The PDK used here is ASAP7 with modified .lib files: the timing, capacitance and power values were changed, while the .lef, .gds and wire RC files are unchanged. All results below are for the modified .lib, and differ from what the original PDK gives.

[src/rtl/multi_freq_gen.sv]
// multi_freq_gen: N-channel fractional clock divider with programmable duty and phase,
// started together on period_stable and reprogrammed glitch-free at period boundaries.
module multi_freq_gen #(
  parameter int N = 4,
  parameter int CNT_W = 16,
  parameter int FRAC_W = 10,
  parameter int DEF_DIV = 2,
  parameter int DEF_HIGH = 1
) (
  input  logic                             clk,
  input  logic                             RST,
  input  logic                             PWRDWN,
  input  logic                             period_stable,
  input  logic                             cfg_valid,
  output logic                             cfg_ready,
  input  logic [(N > 1 ? $clog2(N) : 1)-1:0] cfg_ch,
  input  logic [CNT_W-1:0]                 cfg_div_int,
  input  logic [FRAC_W-1:0]                cfg_div_frac,
  input  logic [CNT_W-1:0]                 cfg_high,
  input  logic [CNT_W-1:0]                 cfg_phase,
  output logic [N-1:0]                     out,
  output logic [N*CNT_W-1:0]               period_last,
  output logic [N-1:0]                     period_valid,
  output logic                             locked
);
  localparam int CH_W = N > 1 ? $clog2(N) : 1;
  localparam int PW = 2 ** CH_W;
  typedef struct packed {
    logic [CNT_W-1:0]  div;
    logic [CNT_W-1:0]  high;
    logic [CNT_W-1:0]  phase;
    logic [FRAC_W-1:0] frac;
  } cfg_t;
  typedef enum logic [1:0] {IDLE, DELAY, RUN} state_t;
  localparam cfg_t DEF_CFG = '{div: CNT_W'(DEF_DIV), high: CNT_W'(DEF_HIGH), phase: '0, frac: '0};
  logic [N-1:0] pend, seen;
  logic [PW-1:0] pend_x;
  logic go;
  assign go = period_stable && !PWRDWN;
  assign pend_x = PW'(pend);
  assign cfg_ready = !pend_x[cfg_ch];
  assign locked = &seen;
  for (genvar i = 0; i < N; i++) begin : g_ch
    state_t st;
    cfg_t act, shd, nc;
    logic [CNT_W-1:0] cnt, dcnt, p, pl, d_eff, p_n, h_n, h_eff;
    logic [FRAC_W-1:0] acc;
    logic [FRAC_W:0] sum;
    logic take, bnd, enter, apply, pnd, sn, o, pv;
    // nc is the config that governs the period starting on this edge
    always_comb begin
      take  = cfg_valid && cfg_ready && cfg_ch == CH_W'(i);
      bnd   = st == RUN && cnt == p - 1'b1;
      enter = st == DELAY && dcnt == '0;
      apply = pnd && (st == IDLE || (go && (bnd || enter)));
      nc    = apply ? shd : act;
      d_eff = nc.div < CNT_W'(2) ? CNT_W'(2) : nc.div;
      sum   = bnd ? {1'b0, acc} + {1'b0, nc.frac} : '0;
      p_n   = sum[FRAC_W] && ~&d_eff ? d_eff + 1'b1 : d_eff;
      h_n   = nc.high < p_n ? nc.high : p_n - 1'b1;
      h_eff = act.high < p ? act.high : p - 1'b1;
    end
    always_ff @(posedge clk) begin
      if (RST) begin
        st   <= IDLE;
        cnt  <= '0;
        dcnt <= '0;
        p    <= '0;
        acc  <= '0;
        act  <= DEF_CFG;
        shd  <= DEF_CFG;
        pnd  <= 1'b0;
        sn   <= 1'b0;
        o    <= 1'b0;
        pv   <= 1'b0;
        pl   <= '0;
      end else begin
        pv <= go && bnd;
        if (apply) begin
          act <= nc;
          pnd <= 1'b0;
        end
        if (take) begin
          shd <= '{div: cfg_div_int, high: cfg_high, phase: cfg_phase, frac: cfg_div_frac};
          pnd <= 1'b1;
        end
        if (!go) begin
          st  <= IDLE;
          o   <= 1'b0;
          cnt <= '0;
          acc <= '0;
          sn  <= 1'b0;
        end else if (st == IDLE && nc.phase != '0) begin
          st   <= DELAY;
          dcnt <= nc.phase - 1'b1;
        end else if (st == IDLE || enter || bnd) begin
          st  <= RUN;
          cnt <= '0;
          p   <= p_n;
          acc <= sum[FRAC_W-1:0];
          o   <= h_n != '0;
          if (bnd) begin
            pl <= p;
            sn <= 1'b1;
          end
        end else if (st == RUN) begin
          cnt <= cnt + 1'b1;
          o   <= cnt + 1'b1 < h_eff;
        end else begin
          dcnt <= dcnt - 1'b1;
        end
      end
    end
    assign out[i] = o;
    assign period_valid[i] = pv;
    assign period_last[i*CNT_W +: CNT_W] = pl;
    assign pend[i] = pnd;
    assign seen[i] = sn;
  end
endmodule

[config.mk]
export PLATFORM = asap7
export DESIGN_NAME = multi_freq_gen
export DESIGN_NICKNAME = d
export VERILOG_FILES = /design/src/rtl/multi_freq_gen.sv
export SDC_FILE = /design/constraint.sdc
export NUM_CORES = 2
export LEC_CHECK = 0
export BC_NLDM_LIB_FILES = /design/modified/asap7sc7p5t_AO_RVT_FF_nldm_211120.lib /design/modified/asap7sc7p5t_INVBUF_RVT_FF_nldm_220122.lib /design/modified/asap7sc7p5t_OA_RVT_FF_nldm_211120.lib /design/modified/asap7sc7p5t_SIMPLE_RVT_FF_nldm_211120.lib /design/modified/asap7sc7p5t_SEQ_RVT_FF_nldm_220123.lib
export BUFFER_PORTS_ARGS = -buffer_cell BUFx3_ASAP7_75t_R
export CAP_MARGIN = 20
export CORE_UTILIZATION = 65
export CORNER = BC
export CTS_CLUSTER_SIZE = 16
export DETAILED_ROUTE_END_ITERATION = 12
export PLACE_DENSITY = 0.95
export REMOVE_ABC_BUFFERS = 1
export SLEW_MARGIN = 10
export SYNTH_ARGS = -nofsm -noshare
export SYNTH_HDL_FRONTEND = slang
export SYNTH_SLANG_ARGS = --single-unit
[constraint.sdc]
# times in ps, capacitances in fF
create_clock -name clk -period 945 [get_ports clk]
set_clock_uncertainty 5 [all_clocks]
set_input_delay 94.5 -clock clk [delete_from_list [all_inputs] [get_ports clk]]
set_output_delay 94.5 -clock clk [all_outputs]
set_load 0.5 [all_outputs]
[asap7_excerpts/config.mk]
# Some lines of asap7/config.mk
# The design's config.mk overrides what is set with ?=.
export DONT_USE_CELLS          = *x1p*_ASAP7* *xp*_ASAP7*
export DONT_USE_CELLS          += SDF* ICG*
export MIN_ROUTING_LAYER       ?= M2
export MIN_CLK_ROUTING_LAYER   ?= M4
export MAX_ROUTING_LAYER       ?= M7
[asap7_excerpts/tech.lef]
# Some lines of asap7/lef/asap7_tech_1x_201209.lef
LAYER M2
  TYPE ROUTING ;
  DIRECTION HORIZONTAL ;
  WIDTH 0.018 ;
  PITCH 0.045 0.036 ;
END M2
LAYER M3
  TYPE ROUTING ;
  DIRECTION VERTICAL ;
  PITCH 0.036 ;
  WIDTH 0.018 ;
END M3
LAYER M4
  TYPE ROUTING ;
  DIRECTION HORIZONTAL ;
  PITCH 0.048 ;
  WIDTH 0.024 ;
END M4
LAYER M5
  TYPE ROUTING ;
  DIRECTION VERTICAL ;
  PITCH 0.048 ;
  WIDTH 0.024 ;
END M5
LAYER M6
  TYPE ROUTING ;
  DIRECTION HORIZONTAL ;
  PITCH 0.064 ;
  WIDTH 0.032 ;
END M6
LAYER M7
  TYPE ROUTING ;
  DIRECTION VERTICAL ;
  PITCH 0.064 ;
  WIDTH 0.032 ;
  TYPE ROUTING ;
  DIRECTION VERTICAL ;
END M7
# Some lines of asap7/lef/asap7sc7p5t_28_R_1x_220121a.lef
SITE asap7sc7p5t
  CLASS CORE ;
  SIZE 0.054 BY 0.270 ;
END asap7sc7p5t
[asap7_excerpts/setRC.tcl]
# Some lines of asap7/setRC.tcl
# kohm/um and fF/um, for estimates until the routed wires are extracted.
set_layer_rc -layer M2 -resistance 4.62311E-02 -capacitance 1.84542E-01
set_layer_rc -layer M3 -resistance 3.63251E-02 -capacitance 1.53955E-01
set_layer_rc -layer M4 -resistance 2.03083E-02 -capacitance 1.89434E-01
set_layer_rc -layer M5 -resistance 1.93005E-02 -capacitance 1.71593E-01
set_layer_rc -layer M6 -resistance 1.18619E-02 -capacitance 1.76146E-01
set_layer_rc -layer M7 -resistance 1.25311E-02 -capacitance 1.47030E-01
set_wire_rc -signal -resistance 3.23151E-02 -capacitance 1.73323E-01
set_wire_rc -clock -resistance 5.13971E-02 -capacitance 1.44549E-01
[asap7_excerpts/modified/cells.lib]
/* modified .lib: these are not the original PDK's values */
/* Excerpt of the modified library that the flow read. It holds, for a selection of cell families,
   the type with the most instances after synthesis. Some cells of the worst setup path after
   synthesis are included. Some of that path's arcs have their delay table, with only the index
   points near the path's slews and loads. Of an arc's conditions, only those that set its delay on
   the path are kept. Further tables are examples, with their first few index points only. All files
   have the units and conditions of the first. Other cells, attributes and tables are omitted. */
/* /design/modified/asap7sc7p5t_AO_RVT_FF_nldm_211120.lib (modified) */
library (asap7sc7p5t_AO_RVT_FF_nldm_211120) {
  delay_model : table_lookup;
  capacitive_load_unit (1,ff);
  leakage_power_unit : "1pW";
  time_unit : "1ps";
  voltage_unit : "1V";
  nom_voltage : 0.77;
  lu_table_template (delay_template_7x7_x1) {
    variable_1 : input_net_transition;
    variable_2 : total_output_net_capacitance;
  }
  cell (AO21x1_ASAP7_75t_R) {
    area : 0.08748;
    leakage_power () {
      value : 50.8494;
    }
    pin (Y) {
      direction : output;
      function : "(A1 * A2) + (B)";
    }
    pin (A1) {
      direction : input;
      capacitance : 0.713009;
    }
    pin (A2) {
      direction : input;
      capacitance : 0.729299;
    }
    pin (B) {
      direction : input;
      capacitance : 0.729632;
    }
  }
  cell (AOI211x1_ASAP7_75t_R) {
    area : 0.17496;
    pin (Y) {
      direction : output;
      function : "(!A1 * !B * !C) + (!A2 * !B * !C)";
      timing () {
        related_pin : "B";
        timing_sense : negative_unate;
        timing_type : combinational;
        when : "(!A1 * A2 * !C)";
        cell_rise (delay_template_7x7_x1) {
          index_1 ("10, 20");
          index_2 ("2.88, 5.76, 11.52");
          values ( \
            "15.433, 24.3816, 42.2216", \
            "17.3536, 26.3373, 44.1257" \
          );
        }
      }
    }
    pin (A1) {
      direction : input;
      capacitance : 1.05314;
    }
    pin (A2) {
      direction : input;
      capacitance : 1.14655;
    }
    pin (B) {
      direction : input;
      capacitance : 1.12133;
    }
    pin (C) {
      direction : input;
      capacitance : 1.21863;
    }
  }
}
/* /design/modified/asap7sc7p5t_INVBUF_RVT_FF_nldm_220122.lib (modified) */
library (asap7sc7p5t_INVBUF_RVT_FF_nldm_211120) {
  lu_table_template (delay_template_7x7_x1) {
    variable_1 : input_net_transition;
    variable_2 : total_output_net_capacitance;
  }
  cell (BUFx2_ASAP7_75t_R) {
    area : 0.0729;
    leakage_power () {
      value : 57.4059;
    }
    pin (Y) {
      direction : output;
      function : "A";
    }
    pin (A) {
      direction : input;
      capacitance : 0.588583;
    }
  }
  cell (BUFx6f_ASAP7_75t_R) {
    area : 0.1458;
    pin (Y) {
      direction : output;
      function : "A";
      timing () {
        related_pin : "A";
        timing_sense : positive_unate;
        timing_type : combinational;
        cell_fall (delay_template_7x7_x1) {
          index_1 ("10, 20, 40");
          index_2 ("5.76, 11.52");
          values ( \
            "8.54094, 10.1146", \
            "10.3083, 11.8531", \
            "12.8763, 14.4928" \
          );
        }
      }
    }
    pin (A) {
      direction : input;
      capacitance : 1.35982;
    }
  }
  cell (INVx1_ASAP7_75t_R) {
    area : 0.04374;
    leakage_power () {
      value : 25.4406;
    }
    pin (Y) {
      direction : output;
      function : "!A";
      timing () {
        related_pin : "A";
        timing_sense : negative_unate;
        timing_type : combinational;
        cell_rise (delay_template_7x7_x1) {
          index_1 ("5, 10");
          index_2 ("1.44, 2.88");
          values ( \
            "4.68966, 7.21948", \
            "5.78979, 8.30821" \
          );
        }
      }
    }
    pin (A) {
      direction : input;
      capacitance : 0.820459;
    }
  }
}
/* /design/modified/asap7sc7p5t_OA_RVT_FF_nldm_211120.lib (modified) */
library (asap7sc7p5t_OA_RVT_FF_nldm_211120) {
  lu_table_template (delay_template_7x7_x1) {
    variable_1 : input_net_transition;
    variable_2 : total_output_net_capacitance;
  }
  power_lut_template (power_template_7x7_x1) {
    variable_1 : input_transition_time;
    variable_2 : total_output_net_capacitance;
  }
  cell (OA211x2_ASAP7_75t_R) {
    area : 0.11664;
    leakage_power () {
      value : 107.673;
    }
    pin (Y) {
      direction : output;
      function : "(A1 * B * C) + (A2 * B * C)";
      timing () {
        related_pin : "A2";
        timing_sense : positive_unate;
        timing_type : combinational;
        cell_rise (delay_template_7x7_x1) {
          index_1 ("5, 10, 20");
          index_2 ("1.44, 2.88");
          values ( \
            "16.6418, 19.1983", \
            "17.6994, 20.2169", \
            "20.1919, 22.6923" \
          );
        }
      }
      internal_power () {
        related_pin : "C";
        when : "(!A1 * A2 * B)";
        rise_power (power_template_7x7_x1) {
          index_1 ("5, 10, 20");
          index_2 ("1.44, 2.88");
          values ( \
            "0.345876, 0.354917", \
            "0.342668, 0.351404", \
            "0.338687, 0.346067" \
          );
        }
      }
    }
    pin (A1) {
      direction : input;
      capacitance : 0.524931;
    }
    pin (A2) {
      direction : input;
      capacitance : 0.553306;
    }
    pin (B) {
      direction : input;
      capacitance : 0.423906;
    }
    pin (C) {
      direction : input;
      capacitance : 0.433843;
    }
  }
}
/* /design/modified/asap7sc7p5t_SIMPLE_RVT_FF_nldm_211120.lib (modified) */
library (asap7sc7p5t_SIMPLE_RVT_FF_nldm_250407) {
  lu_table_template (delay_template_7x7) {
    variable_1 : input_net_transition;
    variable_2 : total_output_net_capacitance;
  }
  power_lut_template (power_template_7x7) {
    variable_1 : input_transition_time;
    variable_2 : total_output_net_capacitance;
  }
  cell (AND2x2_ASAP7_75t_R) {
    area : 0.08748;
    pin (Y) {
      direction : output;
      function : "(A * B)";
      timing () {
        related_pin : "B";
        timing_sense : positive_unate;
        timing_type : combinational;
        cell_rise (delay_template_7x7) {
          index_1 ("5, 10, 20");
          index_2 ("5.76, 11.52");
          values ( \
            "19.6715, 26.9608", \
            "21.0122, 28.3032", \
            "23.4832, 30.7639" \
          );
        }
      }
    }
    pin (A) {
      direction : input;
      capacitance : 0.678632;
    }
    pin (B) {
      direction : input;
      capacitance : 0.692413;
    }
  }
  cell (AND3x1_ASAP7_75t_R) {
    area : 0.08748;
    cell_leakage_power : 63.8375;
    leakage_power () {
      value : 63.8375;
    }
    pin (Y) {
      direction : output;
      function : "(A * B * C)";
    }
    pin (A) {
      direction : input;
      capacitance : 0.783986;
    }
    pin (B) {
      direction : input;
      capacitance : 0.734936;
    }
    pin (C) {
      direction : input;
      capacitance : 0.7745;
    }
  }
  cell (MAJx2_ASAP7_75t_R) {
    area : 0.13122;
    cell_leakage_power : 96.6396;
    leakage_power () {
      value : 96.6396;
    }
    pin (Y) {
      direction : output;
      function : "(A * B) + (A * C) + (B * C)";
      timing () {
        related_pin : "A";
        timing_sense : positive_unate;
        timing_type : combinational;
        cell_rise (delay_template_7x7) {
          index_1 ("5, 10");
          index_2 ("1.44, 2.88, 5.76");
          values ( \
            "15.5736, 17.983, 22.1049", \
            "16.9271, 19.3328, 23.4446" \
          );
        }
      }
    }
    pin (A) {
      direction : input;
      capacitance : 0.864717;
    }
    pin (B) {
      direction : input;
      capacitance : 1.63842;
    }
    pin (C) {
      direction : input;
      capacitance : 1.41095;
    }
  }
  cell (NAND2x1_ASAP7_75t_R) {
    area : 0.08748;
    cell_leakage_power : 74.4833;
    leakage_power () {
      value : 74.4833;
    }
    pin (Y) {
      direction : output;
      function : "(!A) + (!B)";
      timing () {
        related_pin : "A";
        timing_sense : negative_unate;
        timing_type : combinational;
        cell_rise (delay_template_7x7) {
          index_1 ("5, 10, 20");
          index_2 ("0.72, 1.44, 2.88");
          values ( \
            "4.96316, 6.24461, 8.73555", \
            "6.01215, 7.30125, 9.80915", \
            "7.86835, 9.40218, 12.009" \
          );
        }
      }
      internal_power () {
        related_pin : "B";
        rise_power (power_template_7x7) {
          index_1 ("5, 10");
          index_2 ("0.72, 1.44");
          values ( \
            "0.32892, 0.359616", \
            "0.299994, 0.326626" \
          );
        }
      }
    }
    pin (A) {
      direction : input;
      capacitance : 1.25162;
    }
    pin (B) {
      direction : input;
      capacitance : 1.25344;
    }
  }
  cell (NOR2x1_ASAP7_75t_R) {
    area : 0.08748;
    cell_leakage_power : 38.992;
    leakage_power () {
      value : 38.992;
    }
    pin (Y) {
      direction : output;
      function : "(!A * !B)";
      timing () {
        related_pin : "A";
        timing_sense : negative_unate;
        timing_type : combinational;
        cell_rise (delay_template_7x7) {
          index_1 ("5, 10");
          index_2 ("0.72, 1.44, 2.88");
          values ( \
            "4.11866, 5.26536, 7.50816", \
            "4.85846, 6.04176, 8.29578" \
          );
        }
      }
    }
    pin (A) {
      direction : input;
      capacitance : 1.51432;
    }
    pin (B) {
      direction : input;
      capacitance : 1.53482;
    }
  }
  cell (OR3x1_ASAP7_75t_R) {
    area : 0.08748;
    cell_leakage_power : 43.684;
    leakage_power () {
      value : 43.684;
    }
    pin (Y) {
      direction : output;
      function : "(A) + (B) + (C)";
      timing () {
        related_pin : "C";
        timing_sense : positive_unate;
        timing_type : combinational;
        cell_fall (delay_template_7x7) {
          index_1 ("10, 20, 40");
          index_2 ("2.88, 5.76");
          values ( \
            "25.8094, 32.7527", \
            "27.4007, 34.35", \
            "29.9936, 37.0412" \
          );
        }
      }
    }
    pin (A) {
      direction : input;
      capacitance : 0.974006;
    }
    pin (B) {
      direction : input;
      capacitance : 0.913649;
    }
    pin (C) {
      direction : input;
      capacitance : 0.962939;
    }
  }
  cell (XNOR2x2_ASAP7_75t_R) {
    area : 0.16038;
    cell_leakage_power : 194.5;
    leakage_power () {
      value : 194.5;
    }
    pin (Y) {
      direction : output;
      function : "(A * B) + (!A * !B)";
    }
    pin (A) {
      direction : input;
      capacitance : 1.10388;
    }
    pin (B) {
      direction : input;
      capacitance : 1.03463;
    }
  }
  cell (XOR2x2_ASAP7_75t_R) {
    area : 0.16038;
    pin (Y) {
      direction : output;
      function : "(A * !B) + (!A * B)";
      timing () {
        related_pin : "B";
        timing_sense : non_unate;
        timing_type : combinational;
        cell_rise (delay_template_7x7) {
          index_1 ("10, 20, 40");
          index_2 ("1.44, 2.88");
          values ( \
            "18.0284, 19.8926", \
            "20.1301, 21.9927", \
            "23.2746, 25.1289" \
          );
        }
      }
    }
    pin (A) {
      direction : input;
      capacitance : 1.01574;
    }
    pin (B) {
      direction : input;
      capacitance : 1.10337;
    }
  }
}
/* /design/modified/asap7sc7p5t_SEQ_RVT_FF_nldm_220123.lib (modified) */
library (asap7sc7p5t_SEQ_RVT_FF_nldm_220123) {
  lu_table_template (delay_template_7x7) {
    variable_1 : input_net_transition;
    variable_2 : total_output_net_capacitance;
  }
  power_lut_template (passive_power_template_7x1) {
    variable_1 : input_transition_time;
  }
  cell (DFFHQNx1_ASAP7_75t_R) {
    area : 0.2916;
    leakage_power () {
      value : 192.893;
    }
    pin (QN) {
      direction : output;
      function : "IQN";
      timing () {
        related_pin : "CLK";
        timing_sense : non_unate;
        timing_type : rising_edge;
        cell_rise (delay_template_7x7) {
          index_1 ("5, 10");
          index_2 ("0.72, 1.44");
          values ( \
            "18.5652, 20.3974", \
            "19.4303, 21.2406" \
          );
        }
      }
    }
    pin (CLK) {
      direction : input;
      capacitance : 0.53767;
      internal_power () {
        when : "(!D * !QN)";
        fall_power (passive_power_template_7x1) {
          index_1 ("5, 10, 20");
          values ( \
            "0.978117, 0.970222, 0.963195" \
          );
        }
      }
    }
    pin (D) {
      direction : input;
      capacitance : 0.639991;
    }
    ff (IQN,IQNN) {
      clocked_on : "CLK";
      next_state : "!D";
    }
  }
}
Results with the modified .lib:
The excerpt's cells in the synthesized netlist
Instances and area: DFFHQNx1 (number 784, area of all instances 228.614 um^2); NAND2x1 (number 549, area of all instances 48.027 um^2); OA211x2 (number 484, area of all instances 56.454 um^2); BUFx2 (number 411, area of all instances 29.962 um^2); AO21x1 (number 405, area of all instances 35.429 um^2); INVx1 (number 365, area of all instances 15.965 um^2); AND3x1 (number 287, area of all instances 25.107 um^2); NOR2x1 (number 278, area of all instances 24.319 um^2); AND2x2 (number 268, area of all instances 23.445 um^2); XNOR2x2 (number 241, area of all instances 38.652 um^2); OR3x1 (number 164, area of all instances 14.347 um^2); XOR2x2 (number 65, area of all instances 10.425 um^2); MAJx2 (number 45, area of all instances 5.905 um^2); AOI211x1 (number 39, area of all instances 6.823 um^2); BUFx6f (number 4, area of all instances 0.583 um^2); types not in the excerpt (36) (number 1050, area of all instances 126.365 um^2); total (number 5439, area of all instances 690.421 um^2).

Slew, load and delay along the worst setup path after synthesis
No wires, ideal clock.

Kind: in2reg. Arrival at the input port: 94.5 ps.

Arc by arc: INVx1 (pins A to Y, edges fall to rise, input transition 0.0 ps, fanout 3, output load 2.68 fF, arc delay 5.8 ps, arrival at the output 100.3 ps); AND2x2 (pins B to Y, edges rise to rise, input transition 11.1 ps, fanout 10, output load 8.17 fF, arc delay 24.3 ps, arrival at the output 124.6 ps); OA21x2 (pins A1 to Y, edges rise to rise, input transition 25.7 ps, fanout 3, output load 2.75 fF, arc delay 20.8 ps, arrival at the output 145.4 ps); INVx1 (pins A to Y, edges rise to fall, input transition 11.3 ps, fanout 2, output load 2.37 fF, arc delay 6.9 ps, arrival at the output 152.3 ps); OR2x2 (pins A to Y, edges fall to fall, input transition 9.3 ps, fanout 1, output load 0.84 fF, arc delay 15.6 ps, arrival at the output 167.9 ps); OR5x2 (pins E to Y, edges fall to fall, input transition 6.1 ps, fanout 8, output load 6.51 fF, arc delay 46.5 ps, arrival at the output 214.4 ps); BUFx6f (pins A to Y, edges fall to fall, input transition 25.9 ps, fanout 10, output load 7.96 fF, arc delay 11.7 ps, arrival at the output 226.1 ps); AND3x1 (pins C to Y, edges fall to fall, input transition 6.1 ps, fanout 2, output load 1.81 fF, arc delay 13.5 ps, arrival at the output 239.6 ps); OR3x1 (pins C to Y, edges fall to fall, input transition 10.3 ps, fanout 3, output load 2.93 fF, arc delay 26.0 ps, arrival at the output 265.5 ps); OA211x2 (pins C to Y, edges fall to fall, input transition 18.1 ps, fanout 3, output load 3.55 fF, arc delay 31.1 ps, arrival at the output 296.6 ps); AOI211x1 (pins B to Y, edges fall to rise, input transition 14.5 ps, fanout 3, output load 3.26 fF, arc delay 17.5 ps, arrival at the output 314.1 ps); OA21x2 (pins A1 to Y, edges rise to rise, input transition 29.4 ps, fanout 2, output load 1.60 fF, arc delay 19.6 ps, arrival at the output 333.7 ps); OAI21x1 (pins A2 to Y, edges rise to fall, input transition 8.5 ps, fanout 8, output load 7.76 fF, arc delay 18.5 ps, arrival at the output 352.2 ps); OR5x1 (pins E to Y, edges fall to fall, input transition 33.9 ps, fanout 1, output load 1.10 fF, arc delay 34.9 ps, arrival at the output 387.1 ps); XOR2x2 (pins B to Y, edges fall to rise, input transition 12.8 ps, fanout 1, output load 0.55 fF, arc delay 17.5 ps, arrival at the output 404.6 ps); OA211x2 (pins A2 to Y, edges rise to rise, input transition 4.6 ps, fanout 1, output load 0.64 fF, arc delay 15.1 ps, arrival at the output 419.7 ps).

Arrival: 419.7 ps. Required time: 931.7 ps. Setup slack: 512.0 ps.

Results with the modified .lib:
==> run_summary.xml <==
<?xml version="1.0" encoding="UTF-8"?>
<metrics>
  <group name="floorplan">
    <metric name="die-height" unit="um">34.6</metric>
    <metric name="dieWidth" unit="um">34.6</metric>
    <metric name="ios" unit="">139</metric>
    <metric name="die_area" unit="mm2">0.00120</metric>
    <metric name="core.rowCount" unit="">120</metric>
    <metric name="coreArea" unit="mm2">0.00106</metric>
    <metric name="starting_density_of_the_core" unit="%">65.4</metric>
  </group>
  <group name="sta">
    <metric name="finalSetupViolCount" unit="">0</metric>
    <metric name="slew_headroom" unit="%">-2.52</metric>
    <metric name="max_freq" unit="MHz">1760</metric>
    <metric name="finalCriticalPeriod" unit="ps">569</metric>
    <metric name="rsz0062_at_grt" unit="">no</metric>
    <metric name="slew_violations" unit="">25</metric>
    <metric name="totalNegativeSetupSlack" unit="ps">0</metric>
    <metric name="period_share" unit="%">60.2</metric>
    <metric name="hold_viol" unit="">0</metric>
    <metric name="worstMarginPinSlew" unit="ps">328</metric>
  </group>
  <group name="worst_setup_path">
    <metric name="setup.worst_path.end_class" unit="">flop</metric>
    <metric name="required_time_reported_for_the_critical_path_endpoint" unit="ps">977</metric>
    <metric name="critical_path_arrival" unit="ps">601</metric>
    <metric name="criticalPathCategory" unit="">reg -&gt; reg</metric>
    <metric name="start_kind" unit="">flop</metric>
    <metric name="max_fo_critical_path" unit="">46</metric>
  </group>
  <group name="flow_run">
    <metric name="cap_violations" unit="">0</metric>
  </group>
  <group name="power_and_ir_drop">
    <metric name="cellPowerDensity" unit="mW/mm2">8750</metric>
    <metric name="power.leakage" unit="nW">482</metric>
    <metric name="totalPowerFinal" unit="W">0.00613</metric>
    <metric name="vdd_drop_max" unit="mV">7.13</metric>
  </group>
  <group name="clock_network">
    <metric name="cts.reportedPaths.clkPinSlew" unit="ps">8</metric>
    <metric name="max-clock-path-buffers" unit="">3</metric>
    <metric name="htreeDepth" unit="">2</metric>
    <metric name="tritoncts" unit="">done</metric>
    <metric name="cts_setup_buffers" unit="">0</metric>
    <metric name="clkLatencyLatePin" unit="ps">49</metric>
    <metric name="cts.hold.buffers_added" unit="">0</metric>
    <metric name="numCtsBuffers" unit="">54</metric>
    <metric name="clock_sinks" unit="">784</metric>
    <metric name="cts_root_buf" unit="">BUFx8_ASAP7_75t_R</metric>
    <metric name="postCtsResizedCells" unit="">0</metric>
  </group>
  <group name="grt">
    <metric name="global_route_wire_length_before_repair" unit="um">23900</metric>
    <metric name="grt_use_total" unit="%">15.3</metric>
    <metric name="gr-total-overflow" unit="">0</metric>
    <metric name="grt_pass1_vias" unit="">44800</metric>
    <metric name="grt_start_max_net_pins" unit="">192</metric>
  </group>
  <group name="final_layout">
    <metric name="nNetsFinal" unit="">5295</metric>
    <metric name="layout-drive-gt1-share" unit="%">32.7</metric>
    <metric name="flow.area_growth_from_synthesis" unit="%">1.54</metric>
    <metric name="antenna_cells" unit="">0</metric>
    <metric name="final_util" unit="%">66.4</metric>
  </group>
  <group name="drt">
    <metric name="vias" unit="">50700</metric>
    <metric name="detail-route-antenna-nets" unit="">0</metric>
    <metric name="drt_drc_violations_left" unit="">0</metric>
    <metric name="drt_iter0_drc" unit="">1573</metric>
    <metric name="drt_pass1_iterations" unit="">5</metric>
    <metric name="post_drt_via_cell_ratio" unit="">9.16</metric>
    <metric name="wl_per_cell" unit="um">2.88</metric>
    <metric name="drt_wl_total" unit="um">15900</metric>
  </group>
  <group name="synth">
    <metric name="average_instance_area_after_synthesis" unit="um2">0.127</metric>
    <metric name="syn_area" unit="um2">690</metric>
    <metric name="yosysTopAreaCellShare" unit="%">33.1</metric>
    <metric name="yosys_warnings" unit="">1</metric>
    <metric name="synth-async-reset-ratio" unit="%">0</metric>
    <metric name="netlist.top_cell.by_area" unit="">DFFHQNx1_ASAP7_75t_R</metric>
    <metric name="dominantRegCellSynth" unit="">DFFHQNx1_ASAP7_75t_R</metric>
    <metric name="part_of_the_yosys_area_used_for_sequential_elements" unit="%">33.1</metric>
    <metric name="syn_inst" unit="">5439</metric>
    <metric name="post_synth_cell_types" unit="">51</metric>
    <metric name="total_of_flip_flops_plus_latches_after_synthesis" unit="">784</metric>
    <metric name="ys_top_cells_by_area" unit="">DFFHQNx1_ASAP7_75t_R, OA211x2_ASAP7_75t_R, NAND2x1_ASAP7_75t_R, XNOR2x2_ASAP7_75t_R, AO21x1_ASAP7_75t_R</metric>
  </group>
  <group name="hold_path">
    <metric name="hp-class" unit="">reg -&gt; reg</metric>
  </group>
  <group name="placed_design">
    <metric name="globalplace.congestion" unit="">0.625</metric>
    <metric name="port_buffers" unit="">138</metric>
    <metric name="hpwlAfterDp" unit="um">11100</metric>
  </group>
  <group name="outcome">
    <metric name="violations" unit="">max-slew violations</metric>
    <metric name="outcome" unit="">finished with violations</metric>
  </group>
</metrics>
flip-flops by register name, summed over array words and instances, names as in the netlist:
register	flops
g_ch.dcnt	64
g_ch.act	232
g_ch.acc	40
g_ch.sn	4
g_ch.shd	232
g_ch.cnt	64
g_ch.o	4
g_ch.st	8
g_ch.pv	4
g_ch.pnd	4
g_ch.p	64
g_ch.pl	64
layout by cell type, fill, tap and decap left out, types with 17 or more instances in the layout:
cell type / count
AND2x2_ASAP7_75t_R: 268
AND3x1_ASAP7_75t_R: 286
AND4x1_ASAP7_75t_R: 128
AND5x1_ASAP7_75t_R: 62
AO21x1_ASAP7_75t_R: 405
AO221x1_ASAP7_75t_R: 29
AO22x1_ASAP7_75t_R: 26
AO32x1_ASAP7_75t_R: 37
AOI211x1_ASAP7_75t_R: 39
AOI21x1_ASAP7_75t_R: 120
AOI22x1_ASAP7_75t_R: 17
BUFx16f_ASAP7_75t_R: 53
BUFx3_ASAP7_75t_R: 153
DFFHQNx1_ASAP7_75t_R: 784
INVx1_ASAP7_75t_R: 364
MAJx2_ASAP7_75t_R: 45
NAND2x1_ASAP7_75t_R: 549
NAND3x1_ASAP7_75t_R: 17
NOR2x1_ASAP7_75t_R: 278
NOR3x1_ASAP7_75t_R: 24
OA211x2_ASAP7_75t_R: 484
OA21x2_ASAP7_75t_R: 182
OA31x2_ASAP7_75t_R: 21
OAI21x1_ASAP7_75t_R: 82
OAI22x1_ASAP7_75t_R: 30
OR2x2_ASAP7_75t_R: 105
OR3x1_ASAP7_75t_R: 162
OR4x1_ASAP7_75t_R: 38
OR5x1_ASAP7_75t_R: 30
XNOR2x2_ASAP7_75t_R: 241
XOR2x2_ASAP7_75t_R: 65
per-stage QoR:
step | instances | cell area (um2) | hold WS, ps | setup slack, ps
detailed placement | 5470 | 682 | 17.3 | 360
global placement | 5469 | 682 | 17.0 | 366
global route | 5532 | 701 | 18.2 | 370
CTS | 5527 | 700 | 17.3 | 393
floorplan | 5009 | 659 | 16.1 | 170
finish | 5532 | 701 | 17.3 | 376
routing by layer:
| metal | vias to the layer above | wire length, um | track usage (%) |
|---|---|---|---|
| M1 | 18700 | - | - |
| M2 | 27300 | 4830 | 34.4 |
| M3 | 4201 | 8030 | 32.4 |
| M4 | 446 | 2480 | 4.18 |
| M5 | 14 | 550 | 3.47 |
| M6 | 0 | 23 | 0 |
| M7 | - | 0 | 0 |
layout make-up:
| type | instances | area, um2 |
|---|---|---|
| Inverter | 365 | 16.0 |
| Tap cell | 301 | 8.78 |
| Clock inverter | 2 | 0.729 |
| Fill cell | 4704 | 354 |
| Sequential cell | 784 | 229 |
| Timing Repair Buffer | 165 | 15.9 |
| Clock buffer | 55 | 16.9 |
| Multi-Input combinational cell | 3860 | 414 |
where the power goes:
part / leakage (nW) / switching [W] / internal, W
Sequential: 164 / 0.000114 / 0.00188
Clock: 11.5 / 0.000466 / 0.000779
Combinational: 306 / 0.00116 / 0.00173
Total: 482 / 0.00174 / 0.00440
critical path, stage by stage (launching register included):
cell	delay, ps
DFFHQNx1_ASAP7_75t_R	30
AND5x2_ASAP7_75t_R	40
AND4x1_ASAP7_75t_R	32
AND3x1_ASAP7_75t_R	26
XOR2x2_ASAP7_75t_R	18
OR4x1_ASAP7_75t_R	23
OR5x2_ASAP7_75t_R	77
NAND2x1_ASAP7_75t_R	54
BUFx3_ASAP7_75t_R	23
AO21x1_ASAP7_75t_R	34
OR2x2_ASAP7_75t_R	22
AND5x1_ASAP7_75t_R	27
OA21x2_ASAP7_75t_R	16
OAI21x1_ASAP7_75t_R	20
OR5x1_ASAP7_75t_R	36
XOR2x2_ASAP7_75t_R	18
OA211x2_ASAP7_75t_R	15
cell usage after synthesis, types with 62 or more instances:
cell type,number
BUFx2_ASAP7_75t_R,411
XNOR2x2_ASAP7_75t_R,241
AO21x1_ASAP7_75t_R,405
OR3x1_ASAP7_75t_R,164
XOR2x2_ASAP7_75t_R,65
AND3x1_ASAP7_75t_R,287
INVx1_ASAP7_75t_R,365
OA21x2_ASAP7_75t_R,182
OR2x2_ASAP7_75t_R,105
NAND2x1_ASAP7_75t_R,549
AND2x2_ASAP7_75t_R,268
OA211x2_ASAP7_75t_R,484
DFFHQNx1_ASAP7_75t_R,784
OAI21x1_ASAP7_75t_R,82
NOR2x1_ASAP7_75t_R,278
AND4x1_ASAP7_75t_R,128
AND5x1_ASAP7_75t_R,62
AOI21x1_ASAP7_75t_R,120
path summary, 6_finish.rpt:
| kind | startpoint | to | slack [ps] | cells after the start |
|---|---|---|---|---|
| hold / removal | g_ch[0].sn | g_ch[0].sn | 17 | 1 |
| setup reg to reg | g_ch[2].p[4] | g_ch[2].p[11] | 376 | 16 |
| hold reg to reg | g_ch[0].sn | g_ch[0].sn | 17 | 1 |
| setup / recovery | g_ch[2].p[4] | g_ch[2].p[11] | 376 | 16 |
logic make-up (layout without fill, tap and decap cells):
family          count (synthesis)  count (layout)  share of synthesized area, %
xor+xnor                      310             310                          7.21
fa+ha+maj                      45              45                         0.855
simple gates                 1970            1970                          26.4
compound gates               1535            1535                          25.5
buf+inv                       795             587                          6.93
flops                         784             784                          33.1
Power figures use the tool's default switching activity.
